<file path="src/rtl/multicycle_alu.sv">
// Multi-cycle EX-stage execution unit: single-cycle ADD/SUB, iterative
// shift-add MUL and restoring DIV behind a start/busy/done handshake.
module multicycle_alu #(
  parameter int WIDTH = 16,
  parameter int CNT_W = 5
) (
  input  logic             clk,
  input  logic             rst_n,
  input  logic             start,
  input  logic [3:0]       ctrl,
  input  logic [WIDTH-1:0] op_a,
  input  logic [WIDTH-1:0] op_b,
  output logic [WIDTH-1:0] result_lo,
  output logic [WIDTH-1:0] result_hi,
  output logic             busy,
  output logic             done,
  output logic             ovf,
  output logic             div_by_zero,
  output logic             illegal_op
);

  localparam logic [3:0] OP_ADD = 4'b0001;
  localparam logic [3:0] OP_SUB = 4'b0010;
  localparam logic [3:0] OP_MUL = 4'b0100;
  localparam logic [3:0] OP_DIV = 4'b1000;

  localparam logic [1:0] S_IDLE = 2'd0;
  localparam logic [1:0] S_MUL  = 2'd1;
  localparam logic [1:0] S_DIV  = 2'd2;

  localparam logic [CNT_W-1:0] LAST_ITER = CNT_W'(WIDTH - 1);

  // Two's-complement overflow of a +/- b, detected on a one-bit-wider sum.
  function automatic logic signed_ovf(input logic signed [WIDTH-1:0] a,
                                      input logic signed [WIDTH-1:0] b,
                                      input logic                    sub);
    logic signed [WIDTH:0] a_x;
    logic signed [WIDTH:0] b_x;
    logic signed [WIDTH:0] wide;
    a_x  = {a[WIDTH-1], a};
    b_x  = {b[WIDTH-1], b};
    wide = sub ? (a_x - b_x) : (a_x + b_x);
    return wide[WIDTH] ^ wide[WIDTH-1];
  endfunction

  logic [1:0]              state;
  logic [CNT_W-1:0]        cnt;
  logic signed [WIDTH-1:0] a_s;
  logic signed [WIDTH-1:0] b_s;
  logic signed [WIDTH-1:0] sum_s;
  logic signed [WIDTH-1:0] diff_s;

  logic [WIDTH-1:0]        hi_p0;
  logic [WIDTH-1:0]        lo_p0;
  logic [WIDTH-1:0]        opnd_p0;
  logic [WIDTH-1:0]        hi_nxt;
  logic [WIDTH-1:0]        lo_nxt;
  logic [WIDTH:0]          mul_sum;
  logic [WIDTH:0]          div_shift;
  logic [WIDTH:0]          div_diff;

  logic [WIDTH-1:0]        res_lo_p1;
  logic [WIDTH-1:0]        res_hi_p1;
  logic                    ovf_p1;
  logic                    dbz_p1;
  logic                    ill_p1;
  logic                    vld_p1;

  assign a_s    = op_a;
  assign b_s    = op_b;
  assign sum_s  = a_s + b_s;
  assign diff_s = a_s - b_s;

  // Stage 0: operand capture for the iterative ops, then one MUL/DIV step per cycle.
  // hi_p0 holds the partial product / partial remainder; lo_p0 shifts out the
  // multiplier or dividend while the product low half / quotient shifts in.
  always_ff @(posedge clk) begin
    if (state == S_IDLE) begin
      if (start) begin
        hi_p0   <= '0;
        lo_p0   <= (ctrl == OP_MUL) ? op_b : op_a;
        opnd_p0 <= (ctrl == OP_MUL) ? op_a : op_b;
      end
    end else begin
      hi_p0 <= hi_nxt;
      lo_p0 <= lo_nxt;
    end
  end

  always_comb begin
    hi_nxt    = hi_p0;
    lo_nxt    = lo_p0;
    mul_sum   = '0;
    div_shift = '0;
    div_diff  = '0;
    if (state == S_MUL) begin
      mul_sum = {1'b0, hi_p0} + (lo_p0[0] ? {1'b0, opnd_p0} : '0);
      hi_nxt  = mul_sum[WIDTH:1];
      lo_nxt  = {mul_sum[0], lo_p0[WIDTH-1:1]};
    end else if (state == S_DIV) begin
      div_shift = {hi_p0, lo_p0[WIDTH-1]};
      div_diff  = div_shift - {1'b0, opnd_p0};
      if (div_diff[WIDTH]) begin
        hi_nxt = div_shift[WIDTH-1:0];
        lo_nxt = {lo_p0[WIDTH-2:0], 1'b0};
      end else begin
        hi_nxt = div_diff[WIDTH-1:0];
        lo_nxt = {lo_p0[WIDTH-2:0], 1'b1};
      end
    end
  end

  // Stage 1: sequencing and the result/flag register, written only on completion.
  always_ff @(posedge clk or negedge rst_n) begin
    if (!rst_n) begin
      state     <= S_IDLE;
      cnt       <= '0;
      vld_p1    <= 1'b0;
      res_lo_p1 <= '0;
      res_hi_p1 <= '0;
      ovf_p1    <= 1'b0;
      dbz_p1    <= 1'b0;
      ill_p1    <= 1'b0;
    end else begin
      vld_p1 <= 1'b0;
      case (state)
        S_IDLE: begin
          if (start) begin
            cnt <= '0;
            case (ctrl)
              OP_ADD: begin
                res_lo_p1 <= sum_s;
                res_hi_p1 <= '0;
                ovf_p1    <= signed_ovf(a_s, b_s, 1'b0);
                dbz_p1    <= 1'b0;
                ill_p1    <= 1'b0;
                vld_p1    <= 1'b1;
              end
              OP_SUB: begin
                res_lo_p1 <= diff_s;
                res_hi_p1 <= '0;
                ovf_p1    <= signed_ovf(a_s, b_s, 1'b1);
                dbz_p1    <= 1'b0;
                ill_p1    <= 1'b0;
                vld_p1    <= 1'b1;
              end
              OP_MUL: state <= S_MUL;
              OP_DIV: begin
                if (op_b == '0) begin
                  res_lo_p1 <= '1;
                  res_hi_p1 <= op_a;
                  ovf_p1    <= 1'b0;
                  dbz_p1    <= 1'b1;
                  ill_p1    <= 1'b0;
                  vld_p1    <= 1'b1;
                end else begin
                  state <= S_DIV;
                end
              end
              default: begin
                res_lo_p1 <= '0;
                res_hi_p1 <= '0;
                ovf_p1    <= 1'b0;
                dbz_p1    <= 1'b0;
                ill_p1    <= 1'b1;
                vld_p1    <= 1'b1;
              end
            endcase
          end
        end
        S_MUL, S_DIV: begin
          cnt <= cnt + 1'b1;
          if (cnt == LAST_ITER) begin
            state     <= S_IDLE;
            res_lo_p1 <= lo_nxt;
            res_hi_p1 <= hi_nxt;
            ovf_p1    <= 1'b0;
            dbz_p1    <= 1'b0;
            ill_p1    <= 1'b0;
            vld_p1    <= 1'b1;
          end
        end
        default: state <= S_IDLE;
      endcase
    end
  end

  assign busy        = (state != S_IDLE);
  assign done        = vld_p1;
  assign result_lo   = res_lo_p1;
  assign result_hi   = res_hi_p1;
  assign ovf         = ovf_p1;
  assign div_by_zero = dbz_p1;
  assign illegal_op  = ill_p1;

endmodule

</file>
<file path="config.mk">
export PLATFORM = asap7
export DESIGN_NAME = multicycle_alu
export DESIGN_NICKNAME = d
export VERILOG_FILES = /design/src/rtl/multicycle_alu.sv
export SDC_FILE = /design/constraint.sdc
export NUM_CORES = 1
export LEC_CHECK = 0
export ABC_AREA = 1
export BUFFER_PORTS_ARGS = -buffer_cell BUFx2_ASAP7_75t_R
export CORE_UTILIZATION = 45
export CORNER = BC
export CTS_CLUSTER_DIAMETER = 10
export DETAILED_ROUTE_END_ITERATION = 10
export HOLD_SLACK_MARGIN = 3.0
export SETUP_SLACK_MARGIN = 50.0
export SLEW_MARGIN = 20
export SYNTH_ARGS = -nofsm -noshare
export SYNTH_HDL_FRONTEND = slang
export SYNTH_SLANG_ARGS = --single-unit
</file>
<file path="constraint.sdc">
# times in ps, capacitances in fF
create_clock -name clk -period 358 [get_ports clk]
set_input_delay 17.9 -clock clk [delete_from_list [all_inputs] [get_ports clk]]
set_output_delay 17.9 -clock clk [all_outputs]
set_load 2 [all_outputs]
</file>
; ---- After elaboration in Yosys (flattened, before gate mapping)
; Index checks and enable logic that the tools add are counted.
[word_totals]
word_cells = 90
out_inout_bits = 37
inputBits = 39
ff_bits = 91
[classes]
bitwise_logic = 2
eq_ne = 13
n_mux = 47
add_sub_neg = 7
n_reduce_logical = 10
[ops]
columns = op, n
row1 = $mux 16, 18
row2 = $pmux 16 s2, 3
row3 = $pmux 16 s4, 1
row4 = $add 16x16->17, 2
row5 = $sub 16x16->17, 1
row6 = $sub 17x16->17, 1
row7 = $add 16x16->16, 1
row8 = $logic_not 16->1, 1
row9 = $sub 16x16->16, 1
row10 = $pmux 1 s2, 6
row11 = $mux 1, 10
row12 = $pmux 5 s2, 1
row13 = $pmux 2 s2, 2
row14 = $mux 2, 3
row15 = $ne 2x2->1 const B, 3
row16 = $ne 3x3->1 const B, 2
row17 = $add 5x1->5 const B, 1
row18 = $eq 5x4->1 const B, 1
row19 = $mux 5, 1
row20 = $reduce_and 5->1, 1
row21 = $eq 4x1->1 const B, 1
row22 = $eq 4x2->1 const B, 1
row23 = $eq 4x3->1 const B, 1
row24 = $eq 4x4->1 const B, 1
row25 = 11 further kinds, 15

; ---- Longest topological paths before layout
; Gate-level depths: netlist of run 1.
[depth]
depth_word = 6
ltp_mapped = 18
ltp_nobuf = 17

; ---- Worst setup path before layout of run 1
; No wires, ideal clock.
[synth_path]
path_kind = register to register
start = register lo_p0[0]
end = register hi_p0[10]
synth_period_minus_slack_ps = 312.3
t_required_ps = 344.3
slack_ps = 45.7
setup_ps = 13.7
path_stages_with_launch = 15
n_path_buf = 1
arrival_time_ps = 298.6
path_cell_list = DFFHQNx1 -> INVx1 -> BUFx2 -> NAND2x1 -> FAx1 -> FAx1 -> INVx1 -> NAND3x1 -> NAND2x1 -> NAND2x1 -> OAI21x1 -> OR2x2 -> AND3x1 -> NOR3x1 -> OAI21x1
[synth_between]
elab_chain_len = 4
[synth_lines]
columns = item, line_no
row1 = start: declaration, 54  ; logic [WIDTH-1:0] lo_p0;
row2 = start signal: assignment, 81  ; lo_p0 <= (ctrl == OP_MUL) ? op_b : op_a;
row3 = start signal: assignment, 86  ; lo_p0 <= lo_nxt;
row4 = $mux 16, 97  ; mul_sum = {1'b0, hi_p0} + (lo_p0[0] ? {1'b0, opnd_p0} : '0);
row5 = $add 16x16->17, 97
row6 = $mux 16, 96  ; if (state == S_MUL) begin
row7 = $mux 16, 78  ; if (state == S_IDLE) begin
row8 = end signal: assignment, 85  ; hi_p0 <= hi_nxt;
row9 = end: declaration, 53  ; logic [WIDTH-1:0] hi_p0;
; No other way between the ends.
; A chain may end at the register's enable or synchronous reset.

; ---- Worst setup path in the final report of run 1
[layout_path]
start = register hi_p0[0]
end = register res_hi_p1[10], in the netlist result_hi[10]
[layout_between]
elab_chain_len = 6
word_cells_on_any_way = 7
cone_classes = add/sub (2) / mux (5)
[layout_lines]
columns = item, line_no
row1 = $sub 17x16->17, 102  ; div_diff = div_shift - {1'b0, opnd_p0};
row2 = $mux 16, 103  ; if (div_diff[WIDTH]) begin
row3 = $mux 16, 100  ; end else if (state == S_DIV) begin
row4 = $mux 16 (*), 96
row5 = $mux 16 (*), 173  ; if (cnt == LAST_ITER) begin
row6 = $pmux 16 s2 (*), 126  ; case (state)
row7 = end signal: assignment, 151  ; res_hi_p1 <= op_a;
row8 = end signal: assignment, 176  ; res_hi_p1 <= hi_nxt;
row9 = end: declaration, 63  ; logic [WIDTH-1:0] res_hi_p1;
; Mark *: on every way between the ends. The rest lies on a longest branch, timed or not. The select of a mux whose other input is x is not followed.

==> impl_results.md, run 1 <==
* # diodes at 0
* M2 wire length at 1509 um
* Routability congestion estimate from global placement at 0.6047
* Initial standard-cell utilization of the core at 45.56%
* Combined global-route utilization of all metal layers at 11.80%
* Most used flip-flop cell after synthesis: DFFHQNx1
* Vias after detailed routing at 11357
* Cell variety after synth at 43
* Input/output buffers at 75
* Remaining global-route overflow at 0
* Count of pins on the block boundary at 76
* Uppermost layer routed: M5
* Critical Path AT at 339 ps
* Number of nets still failing antenna checks after routing at 0
* Worst Max-Slew Pin Slew at 164.0 ps
* Count of yosys warnings during synthesis at 1
* Routed length on M3 at 1814 um
* M4 wire length at 380 um
* Avg Cell Area, Syn at 0.1122 um^2
* Cell types with the largest area share after synthesis: DFFASRHQNx1 12%, DFFHQNx1 9.9%, NOR2x1 9.0%, OAI21x1 8.1%, AO21x1 7.2%
* Unrepaired setup endpoints after global routing: true
* Die ar. at 389.7 um^2
* Clk root buf: BUFx4
* Setup violation total in the final timing report at 0
* Depth of the most critical reg-to-reg path at 12
* Flop2flop setup slack at 56 ps
* Die outline height at 19.74 um
* First-pass GRT wire length at 5648 um
* Core ar. at 310.8 um^2
* Share of the cycle needed by the critical path after routing at 84.38%
* Top cells by instance count after synthesis: 195 x INVx1, 146 x NOR2x1, 117 x AO21x1
* Routed wire length at 3764 um
* Dpl hpwl at 2931 um
* Worst reg2reg startpoint: hi_p0[0]
* Via-to-Cell Ratio at 7.551
* MaxCap Viol Count at 0
* IR drop worst, VDD at 5.807 mV
* Share of power burned in registers at 23.6%
* Maximum clock skew at final layout at 4.709 ps
* Maximum number of buffers from clock root to sink at 2
* Critical Path Start: hi_p0[0]
* TritonRoute pass-1 iters at 4
* Number of H-tree levels at 3
* Fraction of final layout cells sized beyond drive strength 1 at 25.47%
* Logic gate share of total power at 68.7%
* Asr flop ratio synth at 47.25%
* Lkg Pwr at 0.09116 uW
* Total placed cells including tap cells at 1465
* Cell Area, Synth at 141.6 um^2
* Layout overhead on the synthesized area at 8.472%
* Post-CTS clock slew at the launch and capture registers of the worst setup and hold paths at 24 ps
* Crit Path Category: reg2reg
* Share of the synthesized area in the top cell type at 11.51%
* Number of instances in the synthesized netlist at 1262
* Switch Pwr at 1638 uW
* Largest net degree at the start of global routing at 44
* Source-to-sink clock delay at the later pin of the worst-skew pair at 52 ps
* Iter 0 DRT Violations at 198
* Outcome: completed
* Destination of the worst register-to-register timing path: result_hi[10]
* Internal power contribution at 1773 uW
* CTS tree: done
* Number of cells in the finished layout apart from fillers at 1504
* Overall die width at 19.74 um
* Max frequency at 3310 MHz
* Number of global-route vias before repair at 9947
* Worst-case headroom to the max-slew limit at 48.76%
* DRC Markers at 0
* Number of hold violations in the final report at 0
* Worst-path maximum fanout at 5
* Post-synthesis cell type with the largest combined area: DFFASRHQNx1
* Clock network power share at 7.7%
* Seq cells post-synth at 91
* Required arrival time at the worst endpoint at 395 ps
* Startpoint types: flop
* Hold Path Class: in2async
* Setup TNS at 0 ps
* Routed length per placed instance at 2.503 um
* Pwr/cell area at 22200 nW/um^2
* Row count at 65
* Sort of element at the end of the critical path: flop
* Number of sinks on the clock net at 91
* Number of pins with negative max-slew slack in the final report at 0
* Layout Nets at 1416
* Top-count cell post-synth: INVx1
* Switching part of the total power at 48.01%
* Tmin final at 302.1 ps
* Number of buffers added by the clock tree synthesis step at 9
* Register area share after synthesis at 21.39%
[logic make-up (layout without fill, tap and decap cells)]
| kind of cell | after synthesis | in the layout | share of synthesized area [%] |
|---|---|---|---|
| other | 1 | 43 | 0.03088 |
| buffers and inverters | 266 | 333 | 9.893 |
| adder cells (fa/ha/maj) | 16 | 16 | 1.843 |
| AO/OA/AOI/OAI | 454 | 454 | 35.60 |
| flip-flops | 91 | 91 | 21.39 |
| AND/OR/NAND/NOR | 382 | 382 | 25.34 |
| XOR/XNOR | 52 | 55 | 5.899 |
[worst max-delay path by stage]
stage,endpoint,slack (ps),cells past startpoint
floorplan,hi_p0[10],54,14
global placement,hi_p0[2],43,14
detailed placement,hi_p0[2],42,14
CTS,result_hi[10],50,12
global route,result_hi[10],48,12
finish,result_hi[10],56,12
[power groups by stage]
stage | sequential, uW | combinational [uW] | clock, uW
5_1_grt | 815 | 2440 | 273
3_5_place_dp | 822 | 2270 | 0
6_report | 806 | 2340 | 263
4_1_cts | 808 | 2320 | 263
2_1_floorplan | 781 | 1990 | 0
3_3_place_gp | 822 | 2270 | 0
[metrics by stage]
step                      utilization [%]  cell area (um^2)  hold slack (ps)  worst slack, ps  power, uW
after detailed placement            48.08             149.5            38.40            41.55       3092
after CTS                           49.30             153.3            3.951            50.40       3396
final                               49.42             153.6            3.498            55.92       3411
after global placement              48.08             149.5            37.83            43.41       3091
after floorplan                         -             143.5           0.9965            54.26       2769
after global routing                49.42             153.6            4.831            48.37       3528
[layout by cell type (no fill, tap or decap), types with 3 or more instances in the layout]
cell type,synthesis,routed
INVx1,195,191
NOR2x1,146,146
AO21x1,117,117
NAND2x1,109,107
OAI21x1,98,98
BUFx2,51,91
AOI21x1,82,82
OA21x2,79,79
DFFHQNx1,48,46
DFFASRHQNx1,43,43
TIEHIx1,1,43
AND2x2,39,39
AND3x1,36,36
XOR2x2,35,36
AO22x1,27,27
BUFx3,9,25
XNOR2x2,16,16
NAND3x1,16,16
AOI22x1,16,16
AO221x1,13,13
OAI22x1,9,9
MAJx2,9,9
BUFx4,0,9
NAND2x2,6,8
INVx2,5,8
OR2x2,7,7
FAx1,7,7
NOR2x2,6,6
NOR3x1,6,6
AOI221x1,4,4
OA22x2,4,4
AO32x1,3,3
AND4x1,3,3
INVx3,1,3
OR3x1,3,3
OR4x1,3,3
[final cells by class]
class	count	area (um^2)
clock inverters	4	0.3791
clock buffers	11	1.473
flip-flops and latches	91	30.33
tie cells	43	1.881
well taps	130	3.791
inverters	202	9.054
multi-input cells	907	97.90
fillers	1746	157.2
repair buffers	116	8.821
[layer usage]
metal	vias up	global-route usage (%)
M1	4317	-
M5	0	1.937
M2	6307	29.38
M6	0	0
M4	58	2.358
M7	-	0
M3	675	23.54
[critical path, cell delays in order, from the launching register on]
cell	delay [ps]
DFFHQNx2	55
OR3x1	29
FAx1	28
FAx1	32
INVx1	19
NAND3x1	10
NAND2x1	19
NAND2x1	10
OAI21x1	19
OR2x2	19
AND3x1	23
NOR2x1	11
OAI21x1	10
[timing repair]
action                                  4_1_cts  5_1_grt
cloned                                        3        0
setup buffers                                 2        3
hold buffers                                 16        0
hold endpoints to repair                     42        0
gates resized for setup                       4        5
endpoints found under the setup margin       22       36
pin swaps                                     2        1
[registers in the layout, indices dropped and copies added, names as in the netlist, 2 cells and up]
| name | count |
|---|---|
| result_lo | 16 |
| state | 2 |
| lo_p0 | 16 |
| result_hi | 16 |
| cnt | 5 |
| opnd_p0 | 16 |
| hi_p0 | 16 |
Note: power is estimated with default switching activity, not from simulation.
==> run 2: changes to the inputs <==
--- a/config.mk
+++ b/config.mk
@@ -12,6 +12,7 @@
 export CTS_CLUSTER_DIAMETER = 10
 export DETAILED_ROUTE_END_ITERATION = 10
 export HOLD_SLACK_MARGIN = 3.0
+export PLACE_DENSITY = 0.67
 export SETUP_SLACK_MARGIN = 50.0
 export SLEW_MARGIN = 20
 export SYNTH_ARGS = -nofsm -noshare
==> constraint.sdc (replaced) <==
# times in ps, capacitances in fF
create_clock -name clk -period 260 [get_ports clk]
set_input_delay 13 -clock clk [delete_from_list [all_inputs] [get_ports clk]]
set_output_delay 13 -clock clk [all_outputs]
set_load 2 [all_outputs]
==> run 2 against run 1 <==
Against the previous run:
- sequential share of layout area is 3.3 points lower
- flip-flop and latch count is the same
- maximum frequency up 5.9%
- critical endpoint is now result_hi[13]
- routed wire length rose by 6.9%
- via count up 12%
- clock skew rose by 0.36 ps
- the flow now finishes with violations (setup timing)
- critical path depth up 3
- largest cell class unchanged
==> impl_results.md, run 2 (synthesis gave the netlist of run 1 again) <==
* Setup TNS at -626.1 ps (-626.1 ps)
* DRC Markers at 0 (unchanged)
* Die ar. at 389.7 um^2 (unchanged)
* Routability congestion estimate from global placement at 0.6083 (+0.60%)
* M2 wire length at 1455 um (-3.6%)
* Worst-path maximum fanout at 5 (unchanged)
* Total placed cells including tap cells at 1644 (+12%)
* Depth of the most critical reg-to-reg path at 15 (+3)
* Share of the cycle needed by the critical path after routing at 109.7% (+25 points)
* Routed wire length at 4022 um (+6.9%)
* Max frequency at 3506 MHz (+5.9%)
* First-pass GRT wire length at 5986 um (+6.0%)
* Pwr/cell area at 30540 nW/um^2 (+38%)
* Hold Path Class: in2reg
* Maximum number of buffers from clock root to sink at 2 (unchanged)
* Iter 0 DRT Violations at 214 (+8.1%)
* # diodes at 0 (unchanged)
* Sort of element at the end of the critical path: flop
* Number of nets still failing antenna checks after routing at 0 (unchanged)
* Row count at 65 (unchanged)
* Worst-case headroom to the max-slew limit at 55.72% (+7.0 points)
* Number of buffers added by the clock tree synthesis step at 9 (unchanged)
* Layout Nets at 1674 (+18%)
* Vias after detailed routing at 12718 (+12%)
* Setup violation total in the final timing report at 34 (+34)
* Pwr Total at 5614 uW (+65%)
* Number of cells in the finished layout apart from fillers at 1763 (+17%)
* Die outline height at 19.74 um (unchanged)
* Largest net degree at the start of global routing at 42 (-4.5%)
* Overall die width at 19.74 um (unchanged)
* Initial standard-cell utilization of the core at 45.56% (unchanged)
* CTS tree: done
* Number of sinks on the clock net at 91 (unchanged)
* Lkg Pwr at 0.1225 uW (+34%)
* MaxCap Viol Count at 0 (unchanged)
* Number of pins with negative max-slew slack in the final report at 0 (unchanged)
* Longest individual stage delay on the worst path at 43 ps (-12 ps)
* Worst reg2reg startpoint: opnd_p0[0]
* Final critical-path setup slack at -25.19 ps (-81.11 ps)
* Via-to-Cell Ratio at 7.214 (-4.5%)
* Sequence of cells on the critical path: BUFx3, NOR2x2, FAx1, INVx1, AO21x1, AO21x1, NOR2x1, OAI21x1, NAND2x1, XOR2x2, BUFx6f, AO21x1, NOR2x1, NOR2x1, AOI22x1
* Crit Path Category: reg2reg
* Outcome: finished, violations left
* IR drop worst, VDD at 9.352 mV (+61%)
* TritonRoute pass-1 iters at 4 (unchanged)
* Combined global-route utilization of all metal layers at 12.34% (+0.53 points)
* Required arrival time at the worst endpoint at 298 ps (-97 ps)
* Startpoint types: flop
* Worst Max-Slew Pin Slew at 141.7 ps (-22.27 ps)
* Tmin final at 285.2 ps (-16.89 ps)
* Remaining global-route overflow at 0 (unchanged)
* Source-to-sink clock delay at the later pin of the worst-skew pair at 53 ps (about the same)
* M4 wire length at 446 um (+17%)
* Number of hold violations in the final report at 0 (unchanged)
* Critical Path AT at 323 ps (-16 ps)
* Routed length per placed instance at 2.281 um (-8.8%)
* Destination of the worst register-to-register timing path: result_hi[13]
* Violated checks: setup timing
* Number of global-route vias before repair at 11348 (+14%)
* Input/output buffers at 75 (unchanged)
* Flop2flop setup slack at -25 ps (-81 ps)
* Unrepaired setup endpoints after global routing: true
* Capture point of the critical path: result_hi[13]
* Most frequent standard cell in the layout excluding fill and tap cells: BUFx3
* Leading cell types in the layout, fill and taps excluded: 236 x BUFx3, 174 x INVx1, 122 x NOR2x1
* Standard cell with the maximum stage delay on the critical path: DFFHQNx1
* Critical Path Start: opnd_p0[0]
* Layout overhead on the synthesized area at 29.80%
* Maximum clock skew at final layout at 5.067 ps (+0.3572 ps)
* Fraction of final layout cells sized beyond drive strength 1 at 40.91% (+15 points)
* Number of H-tree levels at 3 (unchanged)
* Routed length on M3 at 2058 um (+13%)
* Clk root buf: BUFx4
* Core ar. at 310.8 um^2 (unchanged)
* Dpl hpwl at 2985 um (+1.8%)
* Post-CTS clock slew at the launch and capture registers of the worst setup and hold paths at 25 ps (about the same)
* Count of pins on the block boundary at 76 (unchanged)
==> run 2: critical path: cells and delay by family, from the launching register on <==
| family | cells | cell delay [ps] |
|---|---|---|
| AOI/OAI and AO/OA | 5 | 76 |
| and+or+nand+nor | 5 | 56 |
| buffers and inverters | 3 | 47 |
| DFF | 1 | 43 |
| xor gates and xnor gates | 1 | 30 |
| adders and majority gates | 1 | 15 |
==> run 2: area by class of cell <==
type / count / area [um^2]
sequential: 91 / 30.31
inverter: 202 / 9.798
fill: 1638 / 127.0
multi-input combinational: 904 / 100.2
tap: 130 / 3.791
timing repair buffer: 375 / 35.44
clock buffer: 11 / 1.385
tie: 43 / 1.881
timing repair inverter: 2 / 0.2479
clock inverter: 5 / 0.8019
==> run 2: power by group <==
part,switching [uW],internal (uW)
combinational,2130,2040
clock,228,155
sequential,152,909
total,2510,3110
==> run 2: timing repair <==
item                                   in CTS  in global routing
hold buffers                               16                  2
endpoints found under the hold margin      58                  2
resized for setup                          79                 46
pin swaps                                  51                 82
setup endpoints to repair                  65                 63
setup buffers                              53                 24
cloned                                      6                  2
==> run 2: worst min path at each step <==
stage               startpoint       endpoint  slack [ps]  depth (start not counted)
floorplan                rst_n         cnt[0]          -4                          0
global placement        cnt[4]         cnt[4]          38                          1
detailed placement    op_a[15]  result_hi[15]          39                          3
CTS                    op_a[5]   result_hi[5]           3                          4
global route           op_a[3]   result_hi[3]           4                          4
finish                op_a[10]    opnd_p0[10]           5                          5
==> run 2: routing by layer <==
metal  share of wire [%]  track usage, %  vias up
M1                     -               -     4831
M6                     0               0        0
M5                   1.5           1.705        0
M7                     0               0        -
M4                    11           1.975       65
M2                    36           29.05     6979
M3                    51           26.58      843
==> run 2: per-stage QoR <==
step	utilization [%]	hold slack, ps	cell area (um^2)	worst slack [ps]
6_report	59.14	4.986	183.8	-25.19
3_5_place_dp	53.79	38.74	167.2	-25.10
4_1_cts	57.66	3.022	179.2	-20.11
2_1_floorplan	-	-3.904	146.0	-38.67
3_3_place_gp	53.79	37.79	167.2	-21.87
5_1_grt	59.14	3.887	183.8	-29.76
